==> config.mk <==
export PLATFORM = asap7
export DESIGN_NAME = bk_divider16
export DESIGN_NICKNAME = d
export VERILOG_FILES = /design/src/rtl/bk_divider16_pkg.sv /design/src/rtl/bk_divider16_sub16.sv /design/src/rtl/bk_divider16.sv
export SDC_FILE = /design/constraint.sdc
export NUM_CORES = 1
export LEC_CHECK = 0
export BUFFER_PORTS_ARGS = -buffer_cell BUFx4_ASAP7_75t_R
export CORE_MARGIN = 1.2
export CORE_UTILIZATION = 40
export CORNER = TC
export DETAILED_ROUTE_END_ITERATION = 6
export PLACE_DENSITY_LB_ADDON = 0.2
export SLEW_MARGIN = 30
export SYNTH_ARGS = -nofsm -noshare
export SYNTH_HDL_FRONTEND = slang
export SYNTH_SLANG_ARGS = --single-unit
==> constraint.sdc <==
# times in ps, capacitances in fF
create_clock -name clk -period 410 [get_ports clk]
set_input_delay 20.5 -clock clk [delete_from_list [all_inputs] [get_ports clk]]
set_output_delay 20.5 -clock clk [all_outputs]
set_load 1 [all_outputs]
==> src/rtl/bk_divider16_pkg.sv <==
// Shared definitions for the 16-bit Brent-Kung restoring divider.
package bk_divider16_pkg;
   localparam int DIV_W = 16;
   localparam int CNT_W = 5;
   localparam logic [CNT_W-1:0] LAST_BIT = 5'd15;
   localparam logic [DIV_W-1:0] DIV_ZERO_Q = 16'hFFFF;

   typedef enum logic [1:0] {
      IDLE,
      RUN,
      DONE
   } state_t;
endpackage

==> src/rtl/bk_divider16_sub16.sv <==
// 16-bit Brent-Kung adder wired as a subtractor: a + ~b + 1.
module bk_sub16
   import bk_divider16_pkg::*;
(
   input  logic [DIV_W-1:0] a,
   input  logic [DIV_W-1:0] b,
   output logic [DIV_W-1:0] diff,
   output logic             no_borrow
);
   logic [DIV_W-1:0] b_n;
   logic [DIV_W-1:0] hp;
   logic [DIV_W-1:0] gg;
   logic [DIV_W-1:0] pp;
   logic [DIV_W:0]   carry;

   always_comb begin
      b_n = ~b;
      hp  = a ^ b_n;
      gg  = a & b_n;
      pp  = hp;
      // Fold the constant carry-in into bit 0 so every prefix includes it.
      gg[0] = gg[0] | pp[0];
      for (int d = 1; d < DIV_W; d = d * 2) begin
         for (int i = 2 * d - 1; i < DIV_W; i = i + 2 * d) begin
            gg[i] = gg[i] | (pp[i] & gg[i-d]);
            pp[i] = pp[i] & pp[i-d];
         end
      end
      for (int d = DIV_W / 4; d >= 1; d = d / 2) begin
         for (int i = 3 * d - 1; i < DIV_W; i = i + 2 * d) begin
            gg[i] = gg[i] | (pp[i] & gg[i-d]);
            pp[i] = pp[i] & pp[i-d];
         end
      end
      carry     = {gg, 1'b1};
      diff      = hp ^ carry[DIV_W-1:0];
      no_borrow = carry[DIV_W];
   end
endmodule

==> src/rtl/bk_divider16.sv <==
// Sequential unsigned restoring divider, one quotient bit per clock.
module bk_divider16
   import bk_divider16_pkg::*;
(
   input  logic             clk,
   input  logic             rst_n,
   input  logic             start,
   input  logic [DIV_W-1:0] dividend,
   input  logic [DIV_W-1:0] divisor,
   output logic             busy,
   output logic             done,
   output logic [DIV_W-1:0] quotient,
   output logic [DIV_W-1:0] remainder,
   output logic             div_by_zero
);
   state_t           state_q, state_d;
   logic [CNT_W-1:0] cnt_q, cnt_d;
   logic [DIV_W-1:0] r_q, r_d;
   logic [DIV_W-1:0] q_q, q_d;
   logic [DIV_W-1:0] d_q, d_d;
   logic [DIV_W-1:0] quot_q, quot_d;
   logic [DIV_W-1:0] rem_q, rem_d;
   logic             done_q, done_d;
   logic             dbz_q, dbz_d;

   logic [DIV_W-1:0] shifted;
   logic [DIV_W-1:0] trial;
   logic             no_borrow;
   logic             take;

   assign shifted = {r_q[DIV_W-2:0], q_q[DIV_W-1]};

   bk_sub16 u_sub (
      .a         (shifted),
      .b         (d_q),
      .diff      (trial),
      .no_borrow (no_borrow)
   );

   // A set R[15] means the 17-bit shifted remainder already exceeds D.
   assign take = r_q[DIV_W-1] | no_borrow;

   always_comb begin
      state_d = state_q;
      cnt_d   = cnt_q;
      r_d     = r_q;
      q_d     = q_q;
      d_d     = d_q;
      quot_d  = quot_q;
      rem_d   = rem_q;
      dbz_d   = dbz_q;
      done_d  = 1'b0;
      case (state_q)
         RUN: begin
            r_d = take ? trial : shifted;
            q_d = {q_q[DIV_W-2:0], take};
            if (cnt_q == LAST_BIT) begin
               cnt_d   = '0;
               state_d = DONE;
               quot_d  = q_d;
               rem_d   = r_d;
               done_d  = 1'b1;
            end else begin
               cnt_d = cnt_q + 1'b1;
            end
         end
         default: begin
            if (start) begin
               d_d   = divisor;
               q_d   = dividend;
               r_d   = '0;
               cnt_d = '0;
               if (divisor == '0) begin
                  state_d = DONE;
                  quot_d  = DIV_ZERO_Q;
                  rem_d   = dividend;
                  dbz_d   = 1'b1;
                  done_d  = 1'b1;
               end else begin
                  state_d = RUN;
                  dbz_d   = 1'b0;
               end
            end else if (state_q == DONE) begin
               state_d = IDLE;
            end
         end
      endcase
   end

   always_ff @(posedge clk or negedge rst_n) begin
      if (!rst_n) begin
         state_q <= IDLE;
         cnt_q   <= '0;
         r_q     <= '0;
         q_q     <= '0;
         d_q     <= '0;
         quot_q  <= '0;
         rem_q   <= '0;
         done_q  <= 1'b0;
         dbz_q   <= 1'b0;
      end else begin
         state_q <= state_d;
         cnt_q   <= cnt_d;
         r_q     <= r_d;
         q_q     <= q_d;
         d_q     <= d_d;
         quot_q  <= quot_d;
         rem_q   <= rem_d;
         done_q  <= done_d;
         dbz_q   <= dbz_d;
      end
   end

   assign busy        = (state_q == RUN);
   assign done        = done_q;
   assign quotient    = quot_q;
   assign remainder   = rem_q;
   assign div_by_zero = dbz_q;
endmodule

Yosys cells after proc, flatten, opt, wreduce, memory -nomap -nowiden
Cells that the tools add are included.

operators by class
  reductions and logical operators = 7
  multiplexer cells = 25
  add/sub/neg operators = 1
  equality and inequality tests = 4
  bitwise gates (word level) = 70

operator list
  kind                                            number
  two-way mux 16 bit                              13
  bitwise AND 1 bit                               37
  bitwise XOR 16 bit                              2
  OR 1 bit                                        28
  bitwise AND 16 bit                              1
  zero test 16 bit                                1
  NOT 16 bit                                      1
  two-way mux 5 bit                               3
  two-way mux 2 bit                               5
  adder 5 x 1 -> 5 bit (second input constant)    1
  == test 5 x 4 -> 1 bit (second input constant)  1
  two-way mux 1 bit                               4
  AND reduction 2 bit                             2
  nonzero test 2 bit                              2
  AND reduction 3 bit                             1
  nonzero test 3 bit                              1
  == test 2 x 1 -> 1 bit (second input constant)  1
  == test 2 bit (second input constant)           1
  != test 2 x 1 -> 1 bit (second input constant)  1
  NOT 1 bit                                       1

storage, ports and cells
  input port bits = 35
  flip-flop bits (word level) = 89
  output and inout bits = 35
  word-level logic and storage cells = 116

Longest topological paths before layout
Gate-level depths: netlist of run 1.

  depth after elaboration = 19
  gate-level depth with buffers = 14
  mapped depth without buffers = 14

Cells and area by module
Synthesis of run 1 repeated with hierarchy kept, for this count alone.

unflattened totals
  cell total of the unflattened synthesis = 545
  area total of the unflattened synthesis = 75.233 um^2

modules (own cells, without submodules)
  module        area each (um^2)  times used  cells each
  bk_divider16  65.114            1           455
  bk_sub16      10.119            1           90

Worst setup path after synthesis of run 1
OpenSTA, ideal clock, no wires.

  kind = register to register
  start = reg q_q[15]
  end = reg rem_q[14] (netlist: remainder[14])
  data required time = 391.0 ps
  cell stages (with the launch flop) = 13
  path buffers = 0
  arrival time = 420.0 ps
  setup time = 19.0 ps
  path slack = -29.0 ps
  path through = DFFASRHQNx1 > AND2x2 > FAx1 > MAJx2 > OAI21x1 > AOI21x1 > OR2x2 > INVx1 > NAND2x1 > FAx1 > OAI22x1 > AND2x2 > OA31x2

between the ends
  longest elaborated chain between the ends = 16

RTL lines
  what                                                             RTL line                                            text
  from (decl)                                                      bk_divider16.sv:19                                  logic [DIV_W-1:0] q_q, q_d;
  from (signal assigned)                                           bk_divider16.sv:105                                 q_q <= q_d;
  bitwise AND 16 bit / bitwise XOR 16 bit (equally long branches)  bk_divider16_sub16.sv:19, bk_divider16_sub16.sv:18
  OR 1 bit *                                                       bk_divider16_sub16.sv:22                            gg[0] = gg[0] | pp[0];
  bitwise AND 1 bit *                                              bk_divider16_sub16.sv:25                            gg[i] = gg[i] | (pp[i] & gg[i-d]);
  OR 1 bit *                                                       bk_divider16_sub16.sv:25
  bitwise AND 1 bit *                                              bk_divider16_sub16.sv:25
  OR 1 bit *                                                       bk_divider16_sub16.sv:25
  bitwise AND 1 bit *                                              bk_divider16_sub16.sv:25
  OR 1 bit *                                                       bk_divider16_sub16.sv:25
  bitwise AND 1 bit                                                bk_divider16_sub16.sv:31                            gg[i] = gg[i] | (pp[i] & gg[i-d]);
  OR 1 bit                                                         bk_divider16_sub16.sv:31
  bitwise AND 1 bit                                                bk_divider16_sub16.sv:31
  OR 1 bit                                                         bk_divider16_sub16.sv:31
  bitwise XOR 16 bit                                               bk_divider16_sub16.sv:36                            diff = hp ^ carry[DIV_W-1:0];
  two-way mux 16 bit *                                             bk_divider16.sv:55                                  r_d = take ? trial : shifted;
  two-way mux 16 bit *                                             bk_divider16.sv:57                                  if (cnt_q == LAST_BIT) begin
  two-way mux 16 bit *                                             bk_divider16.sv:53                                  case (state_q)
  to (signal assigned)                                             bk_divider16.sv:108                                 rem_q <= rem_d;
  to (decl)                                                        bk_divider16.sv:22                                  logic [DIV_W-1:0] rem_q, rem_d;

Every way passes the cells marked *; elsewhere a longest branch is shown, timed or not. The select of a mux whose other input is x is not followed.
A chain may end at the register's enable or synchronous reset.

Final worst setup path of run 1
  start = reg d_q[0]
  end = reg r_q[15]

between the ends
  longest elaborated chain between the ends = 18

RTL lines
  what                                                             RTL line                                            text
  from (decl)                                                      bk_divider16.sv:20                                  logic [DIV_W-1:0] d_q, d_d;
  from (signal assigned)                                           bk_divider16.sv:96                                  d_q <= '0;
  from (signal assigned)                                           bk_divider16.sv:106                                 d_q <= d_d;
  NOT 16 bit *                                                     bk_divider16_sub16.sv:17                            b_n = ~b;
  bitwise AND 16 bit / bitwise XOR 16 bit (equally long branches)  bk_divider16_sub16.sv:19, bk_divider16_sub16.sv:18
  OR 1 bit *                                                       bk_divider16_sub16.sv:22
  bitwise AND 1 bit *                                              bk_divider16_sub16.sv:25
  OR 1 bit *                                                       bk_divider16_sub16.sv:25
  bitwise AND 1 bit *                                              bk_divider16_sub16.sv:25
  OR 1 bit *                                                       bk_divider16_sub16.sv:25
  bitwise AND 1 bit *                                              bk_divider16_sub16.sv:25
  (+2 left out)                                                    --
  OR 1 bit                                                         bk_divider16_sub16.sv:31
  bitwise AND 1 bit                                                bk_divider16_sub16.sv:31
  OR 1 bit                                                         bk_divider16_sub16.sv:31
  bitwise AND 1 bit                                                bk_divider16_sub16.sv:31
  OR 1 bit                                                         bk_divider16_sub16.sv:31
  bitwise XOR 16 bit                                               bk_divider16_sub16.sv:36
  two-way mux 16 bit *                                             bk_divider16.sv:55
  two-way mux 16 bit *                                             bk_divider16.sv:53
  to (signal assigned)                                             bk_divider16.sv:104                                 r_q <= r_d;
  to (decl)                                                        bk_divider16.sv:18                                  logic [DIV_W-1:0] r_q, r_d;

Every way passes the cells marked *; elsewhere a longest branch is shown, timed or not.

==> out/results.ini, run 1 <==
[pwr]
powerDensity_nw_per_um2=18900
ir_drop_mv=5.48
cellLeakagePower_nw=75.4

[sta]
worst_pin_slew_ps=196
skew_ps=4.52
timing.final.hold_violations=0
finalMaxSlewViolations=0
setup_tns_ps=0
fmax_ghz=2.47
setup_viol=0
rsz0062_at_grt=yes
period_share_pct=98.8
min_period_ps=405
max_slew_margin_pct=38.6
setup_slack_ps=4.88

[yosys]
synth_comb_area_leader=compound AO/OA/AOI/OAI gates
ys_top_cells_by_count=89 x DFFASRHQNx1, 71 x INVx1, 37 x NAND2x1
yosys.area.top_type=DFFASRHQNx1
synth.most_common_cell=DFFASRHQNx1
synth_area_sq_um=81.2
synthXorXnorAreaFrac_pct=3.16
synth.distinct_cells=43
synth_seq_cells=89
synth_cells=560
synthAdderAreaFrac_pct=2.50
synth_area_leaders=DFFASRHQNx1 42%, AOI21x1 4.7%, OA211x2 4.6%
yosys.area_share.simple_pct=18.8
yosysWarnings=1
synth_compound_area_share_pct=26.9
ys.flop_type=DFFASRHQNx1
synth_top_area_share_pct=41.6
ys_async_sr_fraction_pct=100
synth_seq_area_share_pct=41.6
avgSynthCellArea_sq_um=0.145

[die]
fp.coreArea_sq_um=199
ios=70
start_util_pct=40.7
die_w_um=16.6
die-area_sq_um=277
die_h_um=16.6
rows=52

[clock_network]
cts-buffers-inserted=9
max-clock-path-buffers=2
cts_max_level=3
numClockSinks=89
cts-root-buf=BUFx4
clk_pin_slew_ps=27
insertion_delay_ps=66
cts_tree=done

[place]
gp_congestion=0.566
pre_cts_ws_ps=-13.8
io_buffers=69
post_dp_cell_area_sq_um=95.3
placed_cells=818
dp_hpwl_um=1450

[critical_path]
path_class=reg2reg
cp-startpoint=d_q[0]$_DFFE_PN0P_
critPathCaptureType=register
arrival_ps=454
required_ps=459
critPathMaxFanout=4
startpoint_type=register
r2r-start=d_q[0]$_DFFE_PN0P_

[finish]
fin_area_sq_um=102
fin_nets=824
stdcell_count=890
syn2layout_area_growth_pct=25.6
num_antenna_cells=0
drive_gt1_share_pct=39.6

[drt]
wire_per_inst_um=2.23
drt-vias-per-instance=7.20
drc=0
drt_first_pass_iters=6
drt_iter0_drc=177
wl_um=1980
ant_nets=0
num_vias=6407

[grt]
grt-ovfl-total=0
grt_pass1_wl_um=3140
grt_pass1_vias=6167
track_usage_pct=8.76
grt_max_degree=90

[job]
timing.max_cap.violations=0

[status]
outcome=finished clean

[hold_path]
min_path_type=in2async

[layout make-up]
| cell class | instances | area, sq um |
|---|---|---|
| sequential | 89 | 33.7 |
| clock buffer | 13 | 1.52 |
| tap | 104 | 3.03 |
| fill | 1057 | 97.5 |
| multi-input combinational | 366 | 41.8 |
| timing repair buffer | 154 | 14.5 |
| clock inverter | 3 | 0.277 |
| inverter | 72 | 3.21 |
| tie | 89 | 3.89 |
[path summary, 6_finish.rpt]
| check | end | slack, ps | cells after the start |
|---|---|---|---|
| min in group clk | remainder[1]$_DFFE_PN0P_ | 5 | 4 |
| max in group asynchronous | quotient[7]$_DFFE_PN0P_ | 325 | 5 |
| min reg2reg | quotient[14]$_DFFE_PN0P_ | 56 | 1 |
| min | remainder[12]$_DFFE_PN0P_ | 4 | 4 |
| max reg2reg | r_q[15]$_DFFE_PN0P_ | 5 | 14 |
| max | r_q[15]$_DFFE_PN0P_ | 5 | 14 |
[metal layers]
metal | routed length, um | GRT usage [%]
M7 | 0 | 0
M5 | 81 | 3.00
M3 | 1060 | 19.2
M4 | 155 | 1.59
M2 | 687 | 18.6
M6 | 0 | 0
[worst max-delay path: stages (launching register included)]
cell	delay [ps]
DFFASRHQNx1	64
INVx1	16
AND2x2	23
FAx1	21
MAJx2	36
OAI21x1	25
AOI21x1	16
OR2x2	26
INVx2	10
NAND2x2	10
FAx1	25
XNOR2x2	43
AO21x1	23
AOI21x1	16
OA31x2	32
[kinds of logic (layout without fill, tap and decap cells)]
kind of cell / Yosys count / after routing
AO/OA/AOI/OAI: 174 / 174
AND/OR/NAND/NOR: 165 / 165
buffers and inverters: 104 / 242
flip-flops: 89 / 89
XOR/XNOR: 16 / 16
adder cells (fa/ha/maj): 11 / 11
other: 1 / 89
[registers in the layout, summed over array words and instances (netlist names)]
name / count
div_by_zero: 1
state_q: 2
done: 1
quotient: 16
r_q: 16
q_q: 16
remainder: 16
d_q: 16
cnt_q: 5
[where the power goes]
group	switching (mW)	leakage [nW]	internal, mW	total (mW)
clock	0.0905	2.19	0.0704	0.161
combinational	0.628	57.4	0.631	1.26
sequential	0.0982	15.8	0.406	0.504
[placed cells by master (no fill, tap or decap), types with 30 or more instances in the layout]
master and n:
TIEHIx1 89, NAND2x1 36, BUFx2 50, BUFx3 33, OR3x1 30, OA211x2 32
INVx1 69, AO21x1 36, AOI21x1 33, BUFx4 78, DFFASRHQNx1 89
[what timing repair did]
item / CTS / global route
hold endpoints to repair: 51 / 16
hold buffers: 47 / 2
endpoints found under the setup margin: 10 / 10
setup buffers: 1 / 4
pin swaps: 10 / 9
resized for setup: 1 / 1
[metrics by stage]
stage               util, %  hold slack [ps]  power (mW)
floorplan                 -           -0.663        1.49
global placement       47.8             53.8        1.70
detailed placement     47.8             53.7        1.72
CTS                    50.5             2.15        1.89
global route           51.1             1.68        1.99
finish                 51.1             3.99        1.92
(Power assumes the default switching activity.)
==> run 2, diff against run 1 <==
--- a/config.mk
+++ b/config.mk
@@ -5,12 +5,13 @@
 export SDC_FILE = /design/constraint.sdc
 export NUM_CORES = 1
 export LEC_CHECK = 0
-export BUFFER_PORTS_ARGS = -buffer_cell BUFx4_ASAP7_75t_R
+export BUFFER_PORTS_ARGS = -buffer_cell BUFx2_ASAP7_75t_R
 export CORE_MARGIN = 1.2
 export CORE_UTILIZATION = 40
 export CORNER = TC
 export DETAILED_ROUTE_END_ITERATION = 6
 export PLACE_DENSITY_LB_ADDON = 0.2
+export REMOVE_ABC_BUFFERS = 1
 export SLEW_MARGIN = 30
 export SYNTH_ARGS = -nofsm -noshare
 export SYNTH_HDL_FRONTEND = slang
==> run 2 against run 1 <==
Effect of this change:
- global-route usage is 0.23 points lower
- worst hold slack worse by 2.1 ps
- the run now ends with setup timing unresolved
- largest cell class unchanged
- critical path depth is 1 lower
- largest power group unchanged
==> out/results.ini, run 2 (synthesized netlist as in run 1, its figures left out) <==
[finish]
stdcell_count=900  ; was 890
num_antenna_cells=0  ; unchanged
fin_area_sq_um=100  ; was 102 sq um
layout_commonest_cell=BUFx2
fin_nets=834  ; was 824
syn2layout_area_growth_pct=23.3  ; was 25.6%
drive_gt1_share_pct=40.1  ; was 39.6%
fillers=1030  ; was 1057
layout_common_cells=121 x BUFx2, 89 x DFFASRHQNx1, 89 x TIEHIx1, 69 x INVx1, 42 x BUFx3  ; was 89 x DFFASRHQNx1, 89 x TIEHIx1, 78 x BUFx4, 69 x INVx1, 50 x BUFx2

[clock_network]
cts-root-buf=BUFx4  ; unchanged
clk_pin_slew_ps=26  ; was 27 ps
numClockSinks=89  ; unchanged
max-clock-path-buffers=2  ; unchanged
cts_tree=done  ; unchanged
insertion_delay_ps=67  ; was 66 ps
cts_max_level=3  ; unchanged
cts-buffers-inserted=9  ; unchanged

[die]
fp.coreArea_sq_um=199  ; unchanged
die_h_um=16.6  ; unchanged
die_w_um=16.6  ; unchanged
start_util_pct=40.7  ; unchanged
die-area_sq_um=277  ; unchanged
ios=70  ; unchanged
rows=52  ; unchanged

[grt]
grt_max_degree=52  ; was 90
grt-ovfl-total=0  ; unchanged
grt_pass1_wl_um=3030  ; was 3140 um
track_usage_pct=8.52  ; was 8.76%
grt_pass1_vias=5808  ; was 6167

[sta]
fmax_ghz=2.43  ; was 2.47 GHz
min_period_ps=411  ; was 405 ps
worst_pin_slew_ps=202  ; was 196 ps
skew_ps=5.50  ; was 4.52 ps
timing.final.hold_violations=0  ; unchanged
hold_ws_ps=1.94  ; was 3.99 ps
setup_slack_ps=-0.735  ; was 4.88 ps
setup_tns_ps=-0.735  ; was 0 ps
max_slew_margin_pct=37.0  ; was 38.6%
setup_viol=1  ; was 0
finalMaxSlewViolations=0  ; unchanged
rsz0062_at_grt=yes  ; unchanged
period_share_pct=100  ; was 98.8%

[drt]
drt_iter0_drc=224  ; was 177
drc=0  ; unchanged
num_vias=6337  ; was 6407
drt_first_pass_iters=4  ; was 6
wire_per_inst_um=2.15  ; was 2.23 um
ant_nets=0  ; unchanged
wl_um=1940  ; was 1980 um
drt-vias-per-instance=7.04  ; was 7.20

[pwr]
combPwrFrac_pct=65.2  ; was 65.4%
cellLeakagePower_nw=70.5  ; was 75.4 nW
p_clk_share_pct=8.5  ; was 8.4%
p_int_mw=1.11  ; about the same
seq_power_share_pct=26.3  ; was 26.2%
switching_power_mw=0.819  ; was 0.816 mW
powerDensity_nw_per_um2=19200  ; was 18900 nW/um^2
total_power_mw=1.93  ; was 1.92 mW
switching_share_pct=42.5  ; was 42.4%
ir_drop_mv=4.73  ; was 5.48 mV

[critical_path]
critPathMaxFanout=4  ; unchanged
required_ps=471  ; was 459 ps
arrival_ps=472  ; was 454 ps
critPathCaptureType=register  ; unchanged
startpoint_type=register  ; unchanged
path_class=reg2reg  ; unchanged

[hold_path]
min_path_type=in2async  ; unchanged

[status]
violations=setup timing
outcome=complete, but fails checks  ; was finished clean

[job]
timing.max_cap.violations=0  ; unchanged

[place]
post_dp_cell_area_sq_um=94.4  ; was 95.3 sq um
io_buffers=69  ; unchanged
gp_congestion=0.615  ; was 0.566
dp_hpwl_um=1440  ; was 1450 um
placed_cells=831  ; was 818

==> run 2: area by class of cell <==
type,count,area (sq um),area share [%]
multi-input cells,366,41.7,41.7
inverters,72,3.21,3.20
flip-flops and latches,89,33.7,33.7
clock inverters,3,0.262,0.262
clock buffers,13,1.55,1.54
well taps,104,3.03,3.03
repair buffers,164,12.7,12.7
tie cells,89,3.89,3.89
==> run 2: worst paths after layout <==
| kind | depth (start not counted) | startpoint | end | slack (ps) |
|---|---|---|---|---|
| worst min register to register | 1 | quotient[14]$_DFFE_PN0P_ | quotient[14]$_DFFE_PN0P_ | 56 |
| worst max-delay path | 13 | d_q[0]$_DFFE_PN0P_ | r_q[11]$_DFFE_PN0P_ | -0.7 |
| max in group asynchronous | 4 | rst_n | d_q[1]$_DFFE_PN0P_ | 335 |
| worst max register to register | 13 | d_q[0]$_DFFE_PN0P_ | r_q[11]$_DFFE_PN0P_ | -0.7 |
| worst min-delay path | 4 | rst_n | q_q[9]$_DFFE_PN0P_ | 2 |
| min in group clk | 4 | dividend[15] | q_q[15]$_DFFE_PN0P_ | 4 |
==> run 2: repair_timing <==
item / CTS / global route
endpoints found under the hold margin: 71 / 0
gates resized for setup: 0 / 1
setup buffers: 0 / 1
endpoints found under the setup margin: 6 / 8
pin swaps: 5 / 5
hold buffers: 52 / 0
==> run 2: power by group through the flow <==
stage | sequential, mW | clock, mW | combinational, mW
2_1_floorplan | 0.520 | 0 | 0.935
3_3_place_gp | 0.511 | 0 | 1.22
3_5_place_dp | 0.513 | 0 | 1.24
4_1_cts | 0.505 | 0.165 | 1.25
5_1_grt | 0.514 | 0.173 | 1.31
6_report | 0.506 | 0.164 | 1.26
==> run 2: worst max-delay path, cell delays in order, from the launching register on <==
cell and delay [ps]:
DFFASRHQNx1 63, INVx1 14, AND2x2 23, FAx1 28, MAJx2 34, OAI21x1 19
NAND2x1 19, AND4x1 30, AO21x1 20, FAx1 21, XNOR2x2 36, NOR2x1 13
OR5x1 49, OA211x2 37
==> run 2: metal layers <==
layer | track usage (%) | wire, um | up-vias
M6 | 0 | 0 | 0
M1 | - | - | 2325
M5 | 2.61 | 56 | 0
M3 | 16.6 | 921 | 457
M4 | 1.45 | 189 | 65
M7 | 0 | 0 | -
M2 | 21.0 | 769 | 3490
==> run 2: metrics by stage <==
step                utilization (%)  setup slack (ps)
finish                         50.2            -0.735
global route                   50.2             -11.4
CTS                            50.1            -0.918
detailed placement             47.3             -1.96
global placement               47.3              2.19
floorplan                         -              -250
